$ cat src/rtl/xbar_pkg.sv
// Shared constants and types for the crossbar output-port controller.
package xbar_pkg;

  localparam int DEF_N_MASTERS = 4;
  localparam int DEF_ADDR_W    = 32;
  localparam int DEF_DATA_W    = 32;
  localparam int DEF_TMO_W     = 8;

  localparam logic [1:0] ST_IDLE    = 2'd0;
  localparam logic [1:0] ST_CONNECT = 2'd1;
  localparam logic [1:0] ST_RESP    = 2'd2;

  typedef enum logic [1:0] {
    IDLE    = ST_IDLE,
    CONNECT = ST_CONNECT,
    RESP    = ST_RESP
  } state_t;

  localparam logic CMD_READ  = 1'b0;
  localparam logic CMD_WRITE = 1'b1;

  // Folds an index that may have run one lap past n back into 0..n-1.
  function automatic int wrapIdx(input int idx, input int n);
    return (idx >= n) ? idx - n : idx;
  endfunction

endpackage

$ cat src/rtl/xbar_out_port_if.sv
// Bundle of master-side and slave-side bus signals for one crossbar output port.
// The master modport is the environment (requesting masters plus the slave device);
// the slave modport is the output-port controller serving them.
interface xbar_out_port_if
  import xbar_pkg::*;
#(
  parameter int N_MASTERS = DEF_N_MASTERS,
  parameter int ADDR_W    = DEF_ADDR_W,
  parameter int DATA_W    = DEF_DATA_W
);

  logic [N_MASTERS-1:0]        m_req;
  logic [N_MASTERS*ADDR_W-1:0] m_addr;
  logic [N_MASTERS-1:0]        m_cmd;
  logic [N_MASTERS*DATA_W-1:0] m_wdata;
  logic [N_MASTERS-1:0]        m_ack;
  logic [N_MASTERS-1:0]        m_err;
  logic [N_MASTERS*DATA_W-1:0] m_rdata;
  logic                        s_req;
  logic [ADDR_W-1:0]           s_addr;
  logic                        s_cmd;
  logic [DATA_W-1:0]           s_wdata;
  logic                        s_ack;
  logic [DATA_W-1:0]           s_rdata;
  logic [N_MASTERS-1:0]        grant;
  logic                        busy;

  modport master (
    output m_req, m_addr, m_cmd, m_wdata, s_ack, s_rdata,
    input  m_ack, m_err, m_rdata, s_req, s_addr, s_cmd, s_wdata, grant, busy
  );

  modport slave (
    input  m_req, m_addr, m_cmd, m_wdata, s_ack, s_rdata,
    output m_ack, m_err, m_rdata, s_req, s_addr, s_cmd, s_wdata, grant, busy
  );

endinterface

$ cat src/rtl/xbar_out_port_rr_arbiter.sv
// Combinational round-robin search: first requester at or above the pointer, wrapping.
module rr_arbiter
  import xbar_pkg::*;
#(
  parameter int N     = 4,
  parameter int PTR_W = (N > 1) ? $clog2(N) : 1
) (
  input  logic [N-1:0]     i_req,
  input  logic [PTR_W-1:0] i_ptr,
  input  logic             i_en,
  output logic [N-1:0]     o_gnt,
  output logic [PTR_W-1:0] o_idx
);

  logic [PTR_W-1:0] w_pos;
  logic             w_found;

  // Walk the request vector starting at the pointer and stop at the first hit.
  always_comb begin
    o_gnt   = '0;
    o_idx   = '0;
    w_pos   = '0;
    w_found = 1'b0;
    if (i_en) begin
      for (int k = 0; k < N; k++) begin
        w_pos = PTR_W'(wrapIdx(int'(i_ptr) + k, N));
        if (!w_found && i_req[w_pos]) begin
          o_gnt[w_pos] = 1'b1;
          o_idx        = w_pos;
          w_found      = 1'b1;
        end
      end
    end
  end

endmodule

$ cat src/rtl/xbar_out_port.sv
// Output-port controller: arbitrates masters round-robin, forwards the winner to
// the slave, returns ack/rdata to the winner and flags a slave-ack timeout.
module xbar_out_port
  import xbar_pkg::*;
#(
  parameter int N_MASTERS = DEF_N_MASTERS,
  parameter int ADDR_W    = DEF_ADDR_W,
  parameter int DATA_W    = DEF_DATA_W,
  parameter int TMO_W     = DEF_TMO_W
) (
  input  logic             clk,
  input  logic             reset,
  xbar_out_port_if.slave   bus
);

  localparam int PTR_W = (N_MASTERS > 1) ? $clog2(N_MASTERS) : 1;
  localparam logic [TMO_W-1:0] TMO_FIRE = {{(TMO_W-1){1'b1}}, 1'b0};

  state_t                      r_state;
  logic [PTR_W-1:0]            r_ptr;
  logic [PTR_W-1:0]            r_owner;
  logic [TMO_W-1:0]            r_tmo;
  logic [N_MASTERS-1:0]        r_grant;
  logic                        r_sReq;
  logic [ADDR_W-1:0]           r_sAddr;
  logic                        r_sCmd;
  logic [DATA_W-1:0]           r_sWdata;
  logic [N_MASTERS-1:0]        r_mAck;
  logic [N_MASTERS-1:0]        r_mErr;
  logic [N_MASTERS*DATA_W-1:0] r_mRdata;
  logic                        r_busy;

  logic [N_MASTERS-1:0]        w_winGnt;
  logic [PTR_W-1:0]            w_winIdx;
  logic                        w_arbEn;

  assign w_arbEn = (r_state == IDLE);

  rr_arbiter #(.N(N_MASTERS), .PTR_W(PTR_W)) u_arb (
    .i_req (bus.m_req),
    .i_ptr (r_ptr),
    .i_en  (w_arbEn),
    .o_gnt (w_winGnt),
    .o_idx (w_winIdx)
  );

  // Transaction FSM; every output is a register updated here.
  always_ff @(posedge clk or posedge reset) begin
    if (reset) begin
      r_state  <= IDLE;
      r_ptr    <= '0;
      r_owner  <= '0;
      r_tmo    <= '0;
      r_grant  <= '0;
      r_sReq   <= 1'b0;
      r_sAddr  <= '0;
      r_sCmd   <= 1'b0;
      r_sWdata <= '0;
      r_mAck   <= '0;
      r_mErr   <= '0;
      r_mRdata <= '0;
      r_busy   <= 1'b0;
    end else begin
      case (r_state)
        IDLE: begin
          if (|bus.m_req) begin
            r_grant  <= w_winGnt;
            r_owner  <= w_winIdx;
            r_sReq   <= 1'b1;
            r_sAddr  <= bus.m_addr[w_winIdx*ADDR_W +: ADDR_W];
            r_sCmd   <= bus.m_cmd[w_winIdx];
            r_sWdata <= bus.m_wdata[w_winIdx*DATA_W +: DATA_W];
            r_tmo    <= '0;
            r_busy   <= 1'b1;
            r_state  <= CONNECT;
          end
        end
        CONNECT: begin
          r_tmo <= r_tmo + 1'b1;
          if (bus.s_ack) begin
            r_sReq          <= 1'b0;
            r_mAck[r_owner] <= 1'b1;
            r_mErr[r_owner] <= 1'b0;
            if (r_sCmd == CMD_READ) begin
              r_mRdata[r_owner*DATA_W +: DATA_W] <= bus.s_rdata;
            end
            r_state <= RESP;
          end else if (r_tmo == TMO_FIRE) begin
            r_sReq          <= 1'b0;
            r_mAck[r_owner] <= 1'b1;
            r_mErr[r_owner] <= 1'b1;
            r_state         <= RESP;
          end
        end
        RESP: begin
          if (!bus.m_req[r_owner]) begin
            r_mAck  <= '0;
            r_mErr  <= '0;
            r_grant <= '0;
            r_ptr   <= PTR_W'(wrapIdx(int'(r_owner) + 1, N_MASTERS));
            r_busy  <= 1'b0;
            r_state <= IDLE;
          end
        end
        default: begin
          r_state  <= IDLE;
          r_tmo    <= '0;
          r_grant  <= '0;
          r_sReq   <= 1'b0;
          r_sAddr  <= '0;
          r_sCmd   <= 1'b0;
          r_sWdata <= '0;
          r_mAck   <= '0;
          r_mErr   <= '0;
          r_mRdata <= '0;
          r_busy   <= 1'b0;
        end
      endcase
    end
  end

  assign bus.grant   = r_grant;
  assign bus.s_req   = r_sReq;
  assign bus.s_addr  = r_sAddr;
  assign bus.s_cmd   = r_sCmd;
  assign bus.s_wdata = r_sWdata;
  assign bus.m_ack   = r_mAck;
  assign bus.m_err   = r_mErr;
  assign bus.m_rdata = r_mRdata;
  assign bus.busy    = r_busy;

endmodule

$ cat src/flat_wrapper.sv
// flat-port wrapper written by rule: the top's interface ports become plain ports
module xbar_out_port_flat import xbar_pkg::*;
#(
  parameter int N_MASTERS = DEF_N_MASTERS,
  parameter int ADDR_W    = DEF_ADDR_W,
  parameter int DATA_W    = DEF_DATA_W,
  parameter int TMO_W     = DEF_TMO_W
)
  (clk, reset, bus_m_req, bus_m_addr, bus_m_cmd, bus_m_wdata, bus_s_ack, bus_s_rdata, bus_m_ack, bus_m_err, bus_m_rdata, bus_s_req, bus_s_addr, bus_s_cmd, bus_s_wdata, bus_grant, bus_busy);
  xbar_out_port_if #(.N_MASTERS(N_MASTERS), .ADDR_W(ADDR_W), .DATA_W(DATA_W)) bus_i ();
  input  logic clk;
  input  logic reset;
  input wire logic [$bits(bus_i.m_req)-1:0] bus_m_req;
  input wire logic [$bits(bus_i.m_addr)-1:0] bus_m_addr;
  input wire logic [$bits(bus_i.m_cmd)-1:0] bus_m_cmd;
  input wire logic [$bits(bus_i.m_wdata)-1:0] bus_m_wdata;
  input wire logic [$bits(bus_i.s_ack)-1:0] bus_s_ack;
  input wire logic [$bits(bus_i.s_rdata)-1:0] bus_s_rdata;
  output wire logic [$bits(bus_i.m_ack)-1:0] bus_m_ack;
  output wire logic [$bits(bus_i.m_err)-1:0] bus_m_err;
  output wire logic [$bits(bus_i.m_rdata)-1:0] bus_m_rdata;
  output wire logic [$bits(bus_i.s_req)-1:0] bus_s_req;
  output wire logic [$bits(bus_i.s_addr)-1:0] bus_s_addr;
  output wire logic [$bits(bus_i.s_cmd)-1:0] bus_s_cmd;
  output wire logic [$bits(bus_i.s_wdata)-1:0] bus_s_wdata;
  output wire logic [$bits(bus_i.grant)-1:0] bus_grant;
  output wire logic [$bits(bus_i.busy)-1:0] bus_busy;
  assign bus_i.m_req = bus_m_req;
  assign bus_i.m_addr = bus_m_addr;
  assign bus_i.m_cmd = bus_m_cmd;
  assign bus_i.m_wdata = bus_m_wdata;
  assign bus_i.s_ack = bus_s_ack;
  assign bus_i.s_rdata = bus_s_rdata;
  assign bus_m_ack = bus_i.m_ack;
  assign bus_m_err = bus_i.m_err;
  assign bus_m_rdata = bus_i.m_rdata;
  assign bus_s_req = bus_i.s_req;
  assign bus_s_addr = bus_i.s_addr;
  assign bus_s_cmd = bus_i.s_cmd;
  assign bus_s_wdata = bus_i.s_wdata;
  assign bus_grant = bus_i.grant;
  assign bus_busy = bus_i.busy;
  xbar_out_port #(.N_MASTERS(N_MASTERS), .ADDR_W(ADDR_W), .DATA_W(DATA_W), .TMO_W(TMO_W)) u_core (.clk(clk), .reset(reset), .bus(bus_i));
endmodule
$ cat config.mk
export PLATFORM = ihp-sg13g2
export DESIGN_NAME = xbar_out_port_flat
export DESIGN_NICKNAME = d
export VERILOG_FILES = /design/src/rtl/xbar_pkg.sv /design/src/rtl/xbar_out_port_if.sv /design/src/rtl/xbar_out_port_rr_arbiter.sv /design/src/rtl/xbar_out_port.sv /design/src/flat_wrapper.sv
export SDC_FILE = /design/constraint.sdc
export NUM_CORES = 1
export LEC_CHECK = 0
export ABC_AREA = 1
export BUFFER_PORTS_ARGS = -buffer_cell sg13g2_buf_2
export CAP_MARGIN = 10
export CORE_UTILIZATION = 36
export CTS_BUF_LIST = sg13g2_buf_8
export DETAILED_ROUTE_END_ITERATION = 8
export SYNTH_ARGS = -nofsm -noshare
export SYNTH_HDL_FRONTEND = slang
export SYNTH_SLANG_ARGS = --single-unit
export TNS_END_PERCENT = 10
$ cat constraint.sdc
create_clock -name clk -period 8.3 [get_ports clk]
set_input_delay 0.83 -clock clk [delete_from_list [all_inputs] [get_ports clk]]
set_output_delay 0.83 -clock clk [all_outputs]
set_load 0.02 [all_outputs]
==> impl_summary.log, run 1 <==
INFO  metric status = complete, no violations
INFO  metric initial_utilization = 36.71%
INFO  metric final.period_utilization = 33.60%
INFO  metric setup.worst_path.end_class = flop
INFO  metric avgSynthCellArea = 15.24 um^2
INFO  metric grt_remaining_overflow = 0
INFO  metric worstMarginPinSlew = 0.5163 ns
INFO  metric highest_clock_rate = 358.5 MHz
INFO  metric antenna_nets_post_route = 0
INFO  metric cts-root-buf = buf_8
INFO  metric final_nets = 2390
INFO  metric setup_slack_of_the_worst_register_to_register_path = 5.60 ns
INFO  metric drv.max_cap_violation_count = 0
INFO  metric critPathRequiredTime = 8.46 ns
INFO  metric design.die.area = 0.08126 mm^2
INFO  metric drv_fanout = 0
INFO  metric type_of_the_worst_setup_path = in -> reg
INFO  metric fillerInstances = 3815
INFO  metric grt_util_all_layers = 10.44%
INFO  metric placed_cell_area = 0.02670 mm^2
INFO  metric drive_gt1_share = 31.23%
INFO  metric layout.cell_area.non_filler = 0.02749 mm^2
INFO  metric drt_first_iter_violations = 740
INFO  metric synth_warnings = 1
INFO  metric cts-root-to-sink-buffers = 3
INFO  metric hp-class = reg -> reg
INFO  metric clkTransAtPathRegs = 0.03 ns
INFO  metric routed_wl = 67340 um
INFO  metric tritoncts = built
INFO  metric antenna_violations_before_repair = 0
INFO  metric grt_pass1_vias = 13289
INFO  metric holdBufCountCts = 0
INFO  metric postCtsSetupRepairBufs = 0
INFO  metric numPortBuffers = 505
INFO  metric stdcell_count = 2091
INFO  metric synthesis.nets = 1776
INFO  metric viasPerCell = 6.108
INFO  metric yosys.area.top_type = dfrbpq_1
INFO  metric wire_length_of_the_first_global_routing_pass = 98240 um
INFO  metric total_negative_slack = 0 ns
INFO  metric layout_min_cycle_time = 2.789 ns
INFO  metric final_max_slew_viol_count = 0
INFO  metric yosysSeqAreaShare = 48.09%
INFO  metric postSynth.topFlopCell = dfrbpq_1
INFO  metric power.ir.vdd_worst = 6568 uV
INFO  metric cts-htree-levels = 2
INFO  metric crit_arrival = 2.95 ns
INFO  metric setup_viol = 0
INFO  metric netlist.area_leader.share = 48.09%
INFO  metric synth_seq_cells = 221
INFO  metric gpl.final_weighted_congestion = 0.6422
INFO  metric routed-wl-metal4 = 1994 um
INFO  metric well_tap_count = 0
INFO  metric routed_wire_length_per_instance = 32.21 um
INFO  metric detail_route.first_pass.iterations = 4
INFO  metric boundaryPins = 506
INFO  metric areaGrowthSynthToFinish = 22.11%
INFO  metric leakagePower = 2247 nW
INFO  metric fp.dieH = 285.1 um
INFO  metric number_of_buffers_added_by_the_clock_tree_synthesis_step = 33
INFO  metric timing.clock.skew = 0.008115 ns
INFO  metric maximum_number_of_pins_on_one_net_before_global_route_repair = 9
INFO  metric areal_power_density_over_the_cells = 185.8 mW/mm^2
INFO  metric worst_skew_pair_later_pin_latency = 0.27 ns
INFO  metric placed_cells = 2056
INFO  metric dieWidth = 285.1 um
INFO  metric num_vias = 12772
INFO  metric clock_sink_count = 221
INFO  metric floorplan.core_area = 0.06133 mm^2
INFO  metric synth.most_common_cell = nand2_1
INFO  metric crit_path_start_kind = input pin
INFO  metric dpl.hpwl = 56030 um
INFO  metric max_transition_margin = 79.41%
INFO  metric metal2_length = 30510 um
INFO  metric antennaDiodeCount = 0
INFO  metric detail_route.drc_violations = 0
INFO  metric yosys-top-cells-area = dfrbpq_1 48%, nand2_1 10%, nand3_1 8.7%, nand4_1 6.5%, o21ai_1 5.7%
INFO  metric placementRows = 65
INFO  metric sum_of_metal3_wire_segment_lengths_after_detailed_routing = 34780 um
INFO  metric synth.lib_cells_used.distinct = 31
INFO  metric postSynthCellCount = 1477
INFO  metric synth_area = 0.02251 mm^2
INFO  metric post_cts_resized = 0
INFO  metric worst_path_maximum_fanout = 8
INFO  metric timing_hold_violations_final = 0
INFO  metric ys_top_cells_by_count = 315 x nand2_1, 221 x dfrbpq_1, 216 x nand3_1
INFO  metric unrepaired_setup_endpoints_after_global_routing = false
INFO  metric power.total = 5.109 mW
==> per-layer routing <==
metal | up-vias | global-route usage, % | part of all wire (%)
Metal4 | 8 | 0.2165 | 3.0
Metal3 | 373 | 19.05 | 52
Metal1 | 6386 | - | -
Metal5 | - | 0 | 0.086
Metal2 | 6005 | 22.75 | 45
==> final timing paths <==
kind	startpoint	to	cells after the start
worst min register to register	u_core.bus.m_rdata[61]	u_core.bus.m_rdata[61]	2
worst max register to register	u_core.r_ptr[0]	u_core.bus.s_wdata[26]	17
worst min-delay path	u_core.bus.m_rdata[61]	u_core.bus.m_rdata[61]	2
min in group asynchronous	reset	u_core.bus.grant[0]	2
worst max-delay path	bus_m_req[0]	u_core.bus.s_wdata[26]	17
max in group asynchronous	reset	u_core.bus.m_rdata[72]	8
==> final cells by class <==
| type | instances | area (um^2) | area share (%) |
|---|---|---|---|
| inverters | 104 | 593.3 | 2.158 |
| clock inverters | 2 | 12.70 | 0.04620 |
| repair buffers | 706 | 6040 | 21.97 |
| multi-input cells | 1025 | 9239 | 33.61 |
| clock buffers | 33 | 778.4 | 2.831 |
| flip-flops and latches | 221 | 10830 | 39.38 |
==> state kept, by name (all words and copies together), names as in the netlist <==
name / count
u_core.bus.m_rdata: 128
u_core.bus.grant: 4
u_core.bus.m_ack: 4
u_core.r_owner: 2
u_core.bus.busy: 1
u_core.bus.s_addr: 32
u_core.bus.s_cmd: 1
u_core.r_ptr: 2
u_core.bus.s_wdata: 32
u_core.bus.m_err: 4
u_core.r_tmo: 8
u_core.r_state: 2
u_core.bus.s_req: 1
==> stage by stage <==
| stage | hold WS [ns] | utilization [%] | setup slack (ns) |
|---|---|---|---|
| 2_1_floorplan | 0.2717 | - | 3.521 |
| 3_3_place_gp | 0.2793 | 43.54 | 5.312 |
| 3_5_place_dp | 0.2827 | 43.54 | 5.207 |
| 4_1_cts | 0.2932 | 44.83 | 5.508 |
| 5_1_grt | 0.2980 | 44.83 | 5.298 |
| 6_report | 0.2910 | 44.83 | 5.511 |
==> cell families after synthesis <==
kind of cell	Yosys count	share of synthesized area, %
AO/OA/AOI/OAI	175	7.197
XOR/XNOR	2	0.1289
buffers and inverters	231	10.87
flip-flops	221	48.09
AND/OR/NAND/NOR	848	33.71
==> cells in the final DEF (no fill, tap or decap), types with 33 or more instances in the layout <==
cell type	Yosys	layout
inv_1	99	100
nand2_1	315	315
dfrbpq_1	221	221
buf_8	15	33
buf_1	45	201
buf_2	31	505
nand3_1	216	216
nand4_1	134	134
o21ai_1	141	141
nand2_2	102	102
==> report_power, final <==
group	internal [mW]	switching (mW)	total, mW
Combinational	0.772	1.55	2.32
Clock	0.294	0.264	0.560
Sequential	2.06	0.174	2.23
Total	3.12	1.98	5.11
==> critical path, cell delays in order <==
cell and delay, ns:
buf_2 0.07, inv_1 0.04, nand2_1 0.08, nand2_2 0.08, nand2_2 0.05, nor2b_2 0.11
nand2_2 0.10, nand2_2 0.11, nand3_1 0.45, buf_1 0.22, buf_1 0.17, buf_1 0.19
buf_1 0.18, nand2_1 0.06, nand3_1 0.09, nand3_1 0.07, nand2_1 0.05
(Power assumes the default switching activity.)
==> run 2: changes to the inputs <==
==> constraint.sdc (replaced) <==
create_clock -name clk -period 2.8 [get_ports clk]
set_input_delay 0.28 -clock clk [delete_from_list [all_inputs] [get_ports clk]]
set_output_delay 0.28 -clock clk [all_outputs]
set_load 0.02 [all_outputs]
==> impl_summary.log, run 2 (synthesis gave the netlist of run 1 again) <==
INFO  metric total_negative_slack = 0 ns
INFO  metric crit_chain = buf_1 -> nand2_1 -> nand2_1 -> nand2_2 -> nor2_2 -> nand2_2 -> nand3_1 -> buf_1 -> buf_1 -> buf_1 -> buf_1 -> buf_1 -> nand4_1 -> nand3_1 -> nand3_1 -> nand2_2
INFO  metric critPathRequiredTime = 2.96 ns
INFO  metric crit_arrival = 2.53 ns
INFO  metric largest_register_ff_count = 128
INFO  metric timing_hold_violations_final = 0
INFO  metric cts-root-buf = buf_8
INFO  metric boundaryPins = 506
INFO  metric mostFrequentLayoutCell = buf_2
INFO  metric worst_skew_pair_later_pin_latency = 0.27 ns
INFO  metric post_cts_resized = 0
INFO  metric crit_path_start_kind = flop
INFO  metric final_max_slew_viol_count = 0
INFO  metric unrepaired_setup_endpoints_after_global_routing = false
INFO  metric numPortBuffers = 505
INFO  metric hp-class = in -> reg
INFO  metric antennaDiodeCount = 0
INFO  metric fillerInstances = 3831
INFO  metric well_tap_count = 0
INFO  metric drv_fanout = 0
INFO  metric viasPerCell = 6.021
INFO  metric highest_clock_rate = 421.4 MHz
INFO  metric tritoncts = built
INFO  metric grt_remaining_overflow = 0
INFO  metric metal2_length = 30850 um
INFO  metric clkTransAtPathRegs = 0.04 ns
INFO  metric floorplan.core_area = 0.06133 mm^2
INFO  metric cpPeakStageDelay = 0.31 ns
INFO  metric cp_top_family = buffers and inverters
INFO  metric drive_gt1_share = 31.57%
INFO  metric fp.dieH = 285.1 um
INFO  metric setup.worst_path.end_class = flop
INFO  metric final.period_utilization = 84.75%
INFO  metric routed_wire_length_per_instance = 31.88 um
INFO  metric antenna_nets_post_route = 0
INFO  metric grt_util_all_layers = 10.43%
INFO  metric timing.critical_path.buf_inv = 6
INFO  metric postCtsSetupRepairBufs = 0
INFO  metric layout_min_cycle_time = 2.373 ns
INFO  metric holdBufCountCts = 0
INFO  metric worst_path_maximum_fanout = 8
INFO  metric num_vias = 12663
INFO  metric min-delay-start = bus_s_rdata[2]
INFO  metric final_nets = 2402
INFO  metric detail_route.drc_violations = 0
INFO  metric layout_common_cells = 512 x buf_2, 315 x nand2_1, 221 x dfrbpq_1
INFO  metric timing.clock.skew = 0.005346 ns
INFO  metric placementRows = 65
INFO  metric routed_wl = 67040 um
INFO  metric most_repeated_library_cell_on_the_critical_path = buf_1
INFO  metric number_of_buffers_added_by_the_clock_tree_synthesis_step = 33
INFO  metric status = complete, no violations
INFO  metric leakagePower = 2236 nW
INFO  metric drt_first_iter_violations = 858
INFO  metric wire_length_of_the_first_global_routing_pass = 98120 um
INFO  metric placed_cells = 2068
INFO  metric max_transition_margin = 72.73%
INFO  metric cp-startpoint = u_core.r_ptr[0]
INFO  metric clock_sink_count = 221
INFO  metric grt_pass1_vias = 13344
INFO  metric routed-wl-metal4 = 2013 um
INFO  metric setup_viol = 0
INFO  metric areal_power_density_over_the_cells = 551.5 mW/mm^2
INFO  metric gpl.final_weighted_congestion = 0.6331
INFO  metric worstMarginPinSlew = 0.6837 ns
INFO  metric dieWidth = 285.1 um
INFO  metric antenna_violations_before_repair = 0
INFO  metric sum_of_metal3_wire_segment_lengths_after_detailed_routing = 34160 um
INFO  metric cts-htree-levels = 2
INFO  metric maximum_number_of_pins_on_one_net_before_global_route_repair = 9
INFO  metric initial_utilization = 36.71%
INFO  metric power.ir.vdd_worst = 6268 uV
INFO  metric critical_path.reg2reg.startpoint = u_core.r_ptr[0]
INFO  metric drv.max_cap_violation_count = 0
INFO  metric design.die.area = 0.08126 mm^2
INFO  metric type_of_the_worst_setup_path = reg -> reg
INFO  metric cts-root-to-sink-buffers = 3
INFO  metric stdcell_count = 2103
INFO  metric detail_route.first_pass.iterations = 5
INFO  metric critPathSlowestCell = dfrbpq_1
INFO  metric final_core_util = 45.04%
INFO  metric dpl.hpwl = 55900 um
INFO  metric areaGrowthSynthToFinish = 22.69%
==> run 2: changes by cell type in the layout (fill, tap and decap cells not counted) <==
cell   before  now
buf_8      33   34
buf_2     505  512
buf_4       0    2
inv_1     100   99
inv_2       3    4
buf_1     201  203
==> run 2: final timing paths <==
check | to | slack [ns] | depth (start not counted)
worst max-delay path | u_core.bus.s_addr[4] | 0.43 | 16
worst min register to register | u_core.bus.m_rdata[55] | 0.29 | 2
worst max register to register | u_core.bus.s_addr[4] | 0.43 | 16
min in group asynchronous | u_core.bus.s_wdata[16] | 0.33 | 2
max in group asynchronous | u_core.bus.m_rdata[75] | 1.58 | 6
worst min-delay path | u_core.bus.m_rdata[2] | 0.26 | 3
==> run 2: area by class of cell <==
cell class                 count  area [um^2]  share of cell area, %
clock inverter                 2        12.70                0.04598
sequential                   221        10830                  39.19
inverter                     104        595.1                  2.154
clock buffer                  33        778.4                  2.818
timing repair buffer         718         6171                  22.34
multi-input combinational   1025         9239                  33.45
==> run 2: metal layers <==
metal	share of wire (%)	global-route usage (%)
Metal2	46	22.95
Metal3	51	18.90
Metal4	3.0	0.1267
Metal5	0.033	0.01276
==> run 2: stage by stage <==
step                      cell area (um^2)  power [mW]  setup WS, ns  hold WS (ns)
after floorplan                      22510       11.68        0.4155        0.2717
after global placement               26830       13.48        0.5869        0.2750
after detailed placement             26830       13.59        0.4524        0.2808
after CTS                            27620       15.25        0.4448        0.2377
after global routing                 27620       16.18        0.1819        0.2375
final                                27620       15.23        0.4269        0.2564
==> run 2: power breakdown <==
group / internal (mW) / switching [mW] / total (mW)
registers: 6.12 / 0.505 / 6.63
logic: 2.36 / 4.59 / 6.95
clock network: 0.871 / 0.783 / 1.66
==> run 2: tightest hold or removal path, stage by stage <==
cell and delay, ns:
buf_2 0.06, nand3_1 0.09, o21ai_1 0.07
==> run 3: changes to the inputs <==
--- a/config.mk
+++ b/config.mk
@@ -5,7 +5,7 @@
 export SDC_FILE = /design/constraint.sdc
 export NUM_CORES = 1
 export LEC_CHECK = 0
-export ABC_AREA = 1
+export ABC_AREA = 0
 export BUFFER_PORTS_ARGS = -buffer_cell sg13g2_buf_2
 export CAP_MARGIN = 10
 export CORE_UTILIZATION = 36
==> constraint.sdc (replaced) <==
create_clock -name clk -period 1.95 [get_ports clk]
set_input_delay 0.195 -clock clk [delete_from_list [all_inputs] [get_ports clk]]
set_output_delay 0.195 -clock clk [all_outputs]
set_load 0.02 [all_outputs]
==> impl_summary.log, run 3 <==
INFO  metric drt_first_iter_violations = 703
INFO  metric antenna_violations_before_repair = 0
INFO  metric areal_power_density_over_the_cells = 760.1 mW/mm^2
INFO  metric netlist.area_leader.share = 53.83%
INFO  metric type_of_the_worst_setup_path = reg -> reg
INFO  metric highest_clock_rate = 583.6 MHz
INFO  metric boundaryPins = 506
INFO  metric mostFrequentLayoutCell = buf_2
INFO  metric max_transition_margin = 85.62%
INFO  metric critPathRequiredTime = 2.10 ns
INFO  metric power.ir.vdd_worst = 13500 uV
INFO  metric ys_top_cells_by_count = 258 x a22oi_1, 221 x dfrbpq_1, 206 x inv_1
INFO  metric placementRows = 62
INFO  metric unrepaired_setup_endpoints_after_global_routing = false
INFO  metric layout_common_cells = 531 x buf_2, 258 x a22oi_1, 221 x dfrbpq_1
INFO  metric critical_path.reg2reg.startpoint = u_core.r_ptr[1]
INFO  metric numPortBuffers = 505
INFO  metric stdcell_count = 1825
INFO  metric design.die.area = 0.07367 mm^2
INFO  metric postSynth.topFlopCell = dfrbpq_1
INFO  metric synthesis.nets = 1510
INFO  metric clkTransAtPathRegs = 0.04 ns
INFO  metric worst_skew_pair_later_pin_latency = 0.28 ns
INFO  metric number_of_buffers_added_by_the_clock_tree_synthesis_step = 33
INFO  metric grt_pass1_vias = 11666
INFO  metric routed_wire_length_per_instance = 35.22 um
INFO  metric crit_chain = buf_1 -> a21o_1 -> a221oi_1 -> buf_2 -> buf_8 -> buf_1 -> a21oi_1 -> a22oi_1 -> a21oi_1
INFO  metric areaGrowthSynthToFinish = 27.79%
INFO  metric cp-startpoint = u_core.r_ptr[1]
INFO  metric antennaDiodeCount = 0
INFO  metric setup_viol = 0
INFO  metric detail_route.drc_violations = 0
INFO  metric crit_path_start_kind = flop
INFO  metric postSynthCellCount = 1211
INFO  metric avgSynthCellArea = 16.62 um^2
INFO  metric largest_register_ff_count = 128
INFO  metric drv_fanout = 0
INFO  metric hp-class = in -> reg
INFO  metric synth.lib_cells_used.distinct = 33
INFO  metric final_max_slew_viol_count = 0
INFO  metric timing_hold_violations_final = 0
INFO  metric dpl.hpwl = 53190 um
INFO  metric timing.clock.skew = 0.01505 ns
INFO  metric synth_area = 0.02012 mm^2
INFO  metric maximum_number_of_pins_on_one_net_before_global_route_repair = 9
INFO  metric yosys.area.top_type = dfrbpq_1
INFO  metric tritoncts = built
INFO  metric critPathSlowestCell = a221oi_1
INFO  metric detail_route.first_pass.iterations = 4
INFO  metric well_tap_count = 0
INFO  metric placed_cell_area = 0.02492 mm^2
INFO  metric layout_min_cycle_time = 1.713 ns
INFO  metric initial_utilization = 36.36%
INFO  metric num_vias = 11236
INFO  metric gpl.final_weighted_congestion = 0.5876
INFO  metric status = complete, no violations
INFO  metric synth_warnings = 1
INFO  metric synth_seq_cells = 221
INFO  metric dieWidth = 271.4 um
INFO  metric placed_cells = 1790
INFO  metric clock_sink_count = 221
INFO  metric crit_arrival = 1.86 ns
INFO  metric cpPeakStageDelay = 0.28 ns
INFO  metric final_core_util = 46.46%
INFO  metric final_nets = 2124
INFO  metric grt_util_all_layers = 10.91%
INFO  metric worst_path_maximum_fanout = 8
INFO  metric timing.critical_path.buf_inv = 4
INFO  metric wire_length_of_the_first_global_routing_pass = 91760 um
INFO  metric post_cts_resized = 0
INFO  metric cts-htree-levels = 2
INFO  metric antenna_nets_post_route = 0
INFO  metric cts-root-buf = buf_8
INFO  metric postCtsSetupRepairBufs = 0
INFO  metric grt_remaining_overflow = 0
INFO  metric routed_wl = 64280 um
INFO  metric yosysSeqAreaShare = 53.83%
INFO  metric fp.dieH = 271.4 um
INFO  metric cp_top_family = compound AO/OA/AOI/OAI gates
INFO  metric layout.cell_area.non_filler = 0.02572 mm^2
INFO  metric viasPerCell = 6.157
INFO  metric drv.max_cap_violation_count = 0
INFO  metric drive_gt1_share = 32.16%
INFO  metric floorplan.core_area = 0.05535 mm^2
INFO  metric setup.worst_path.end_class = flop
INFO  metric leakagePower = 1993 nW
INFO  metric min-delay-start = bus_s_rdata[16]
INFO  metric synth.most_common_cell = a22oi_1
INFO  metric worstMarginPinSlew = 0.3606 ns
INFO  metric final.period_utilization = 87.87%
INFO  metric total_negative_slack = 0 ns
INFO  metric cts-root-to-sink-buffers = 3
INFO  metric holdBufCountCts = 0
INFO  metric yosys-top-cells-area = dfrbpq_1 54%, a22oi_1 14%, a21oi_1 6.4%, inv_1 5.6%, a21o_1 4.5%
==> run 3: through the flow <==
step	hold slack, ns	power (mW)	setup slack, ns
finish	0.1455	19.55	0.2365
floorplan	0.2913	14.15	0.5758
CTS	0.1151	19.55	0.2578
global placement	0.2802	17.03	0.3262
global route	0.1016	20.54	0.07231
detailed placement	0.2803	17.17	0.2129
==> run 3: worst paths after layout <==
path,end,slack (ns),cells after the start
max,u_core.bus.s_addr[2],0.24,9
min,u_core.bus.m_rdata[48],0.15,3
max reg2reg,u_core.bus.s_addr[2],0.24,9
min reg2reg,u_core.bus.m_ack[2],0.29,2
max in group asynchronous,u_core.bus.s_addr[23],1.05,5
min in group asynchronous,u_core.bus.s_wdata[23],0.31,3
==> run 3: layout make-up <==
type | instances | area, um^2
fill | 3385 | 29630
clock inverter | 2 | 12.70
timing repair buffer | 693 | 6095
inverter | 207 | 1134
clock buffer | 33 | 778.4
sequential | 221 | 10830
multi-input combinational | 669 | 6869
==> run 3: worst reg2reg max path: cells and delay by family (launching register included) <==
family / cells / stage delay, ns
flip-flops: 1 / 0.24
AO/OA/AOI/OAI: 5 / 0.68
buffers and inverters: 4 / 0.67
==> run 3: logic make-up after synthesis <==
logic type	count (synthesis)	share of synthesized area, %
AOI/OAI and AO/OA	511	26.72
and+or+nand+nor	152	6.820
xor gates and xnor gates	4	0.2887
muxes	2	0.2796
DFF	221	53.83
buffers and inverters	321	12.07
==> run 3: report_power, final <==
group          internal (mW)  switching, mW  total, mW
clock network           1.25           1.15       2.40
registers               9.03          0.857       9.88
logic                   2.67           4.59       7.26
==> run 3: per-layer routing <==
| metal | GRT usage [%] | routed length (um) |
|---|---|---|
| Metal2 | 26.71 | 33260 |
| Metal3 | 17.56 | 28990 |
| Metal4 | 0.2504 | 2023 |
| Metal5 | 0 | 0 |
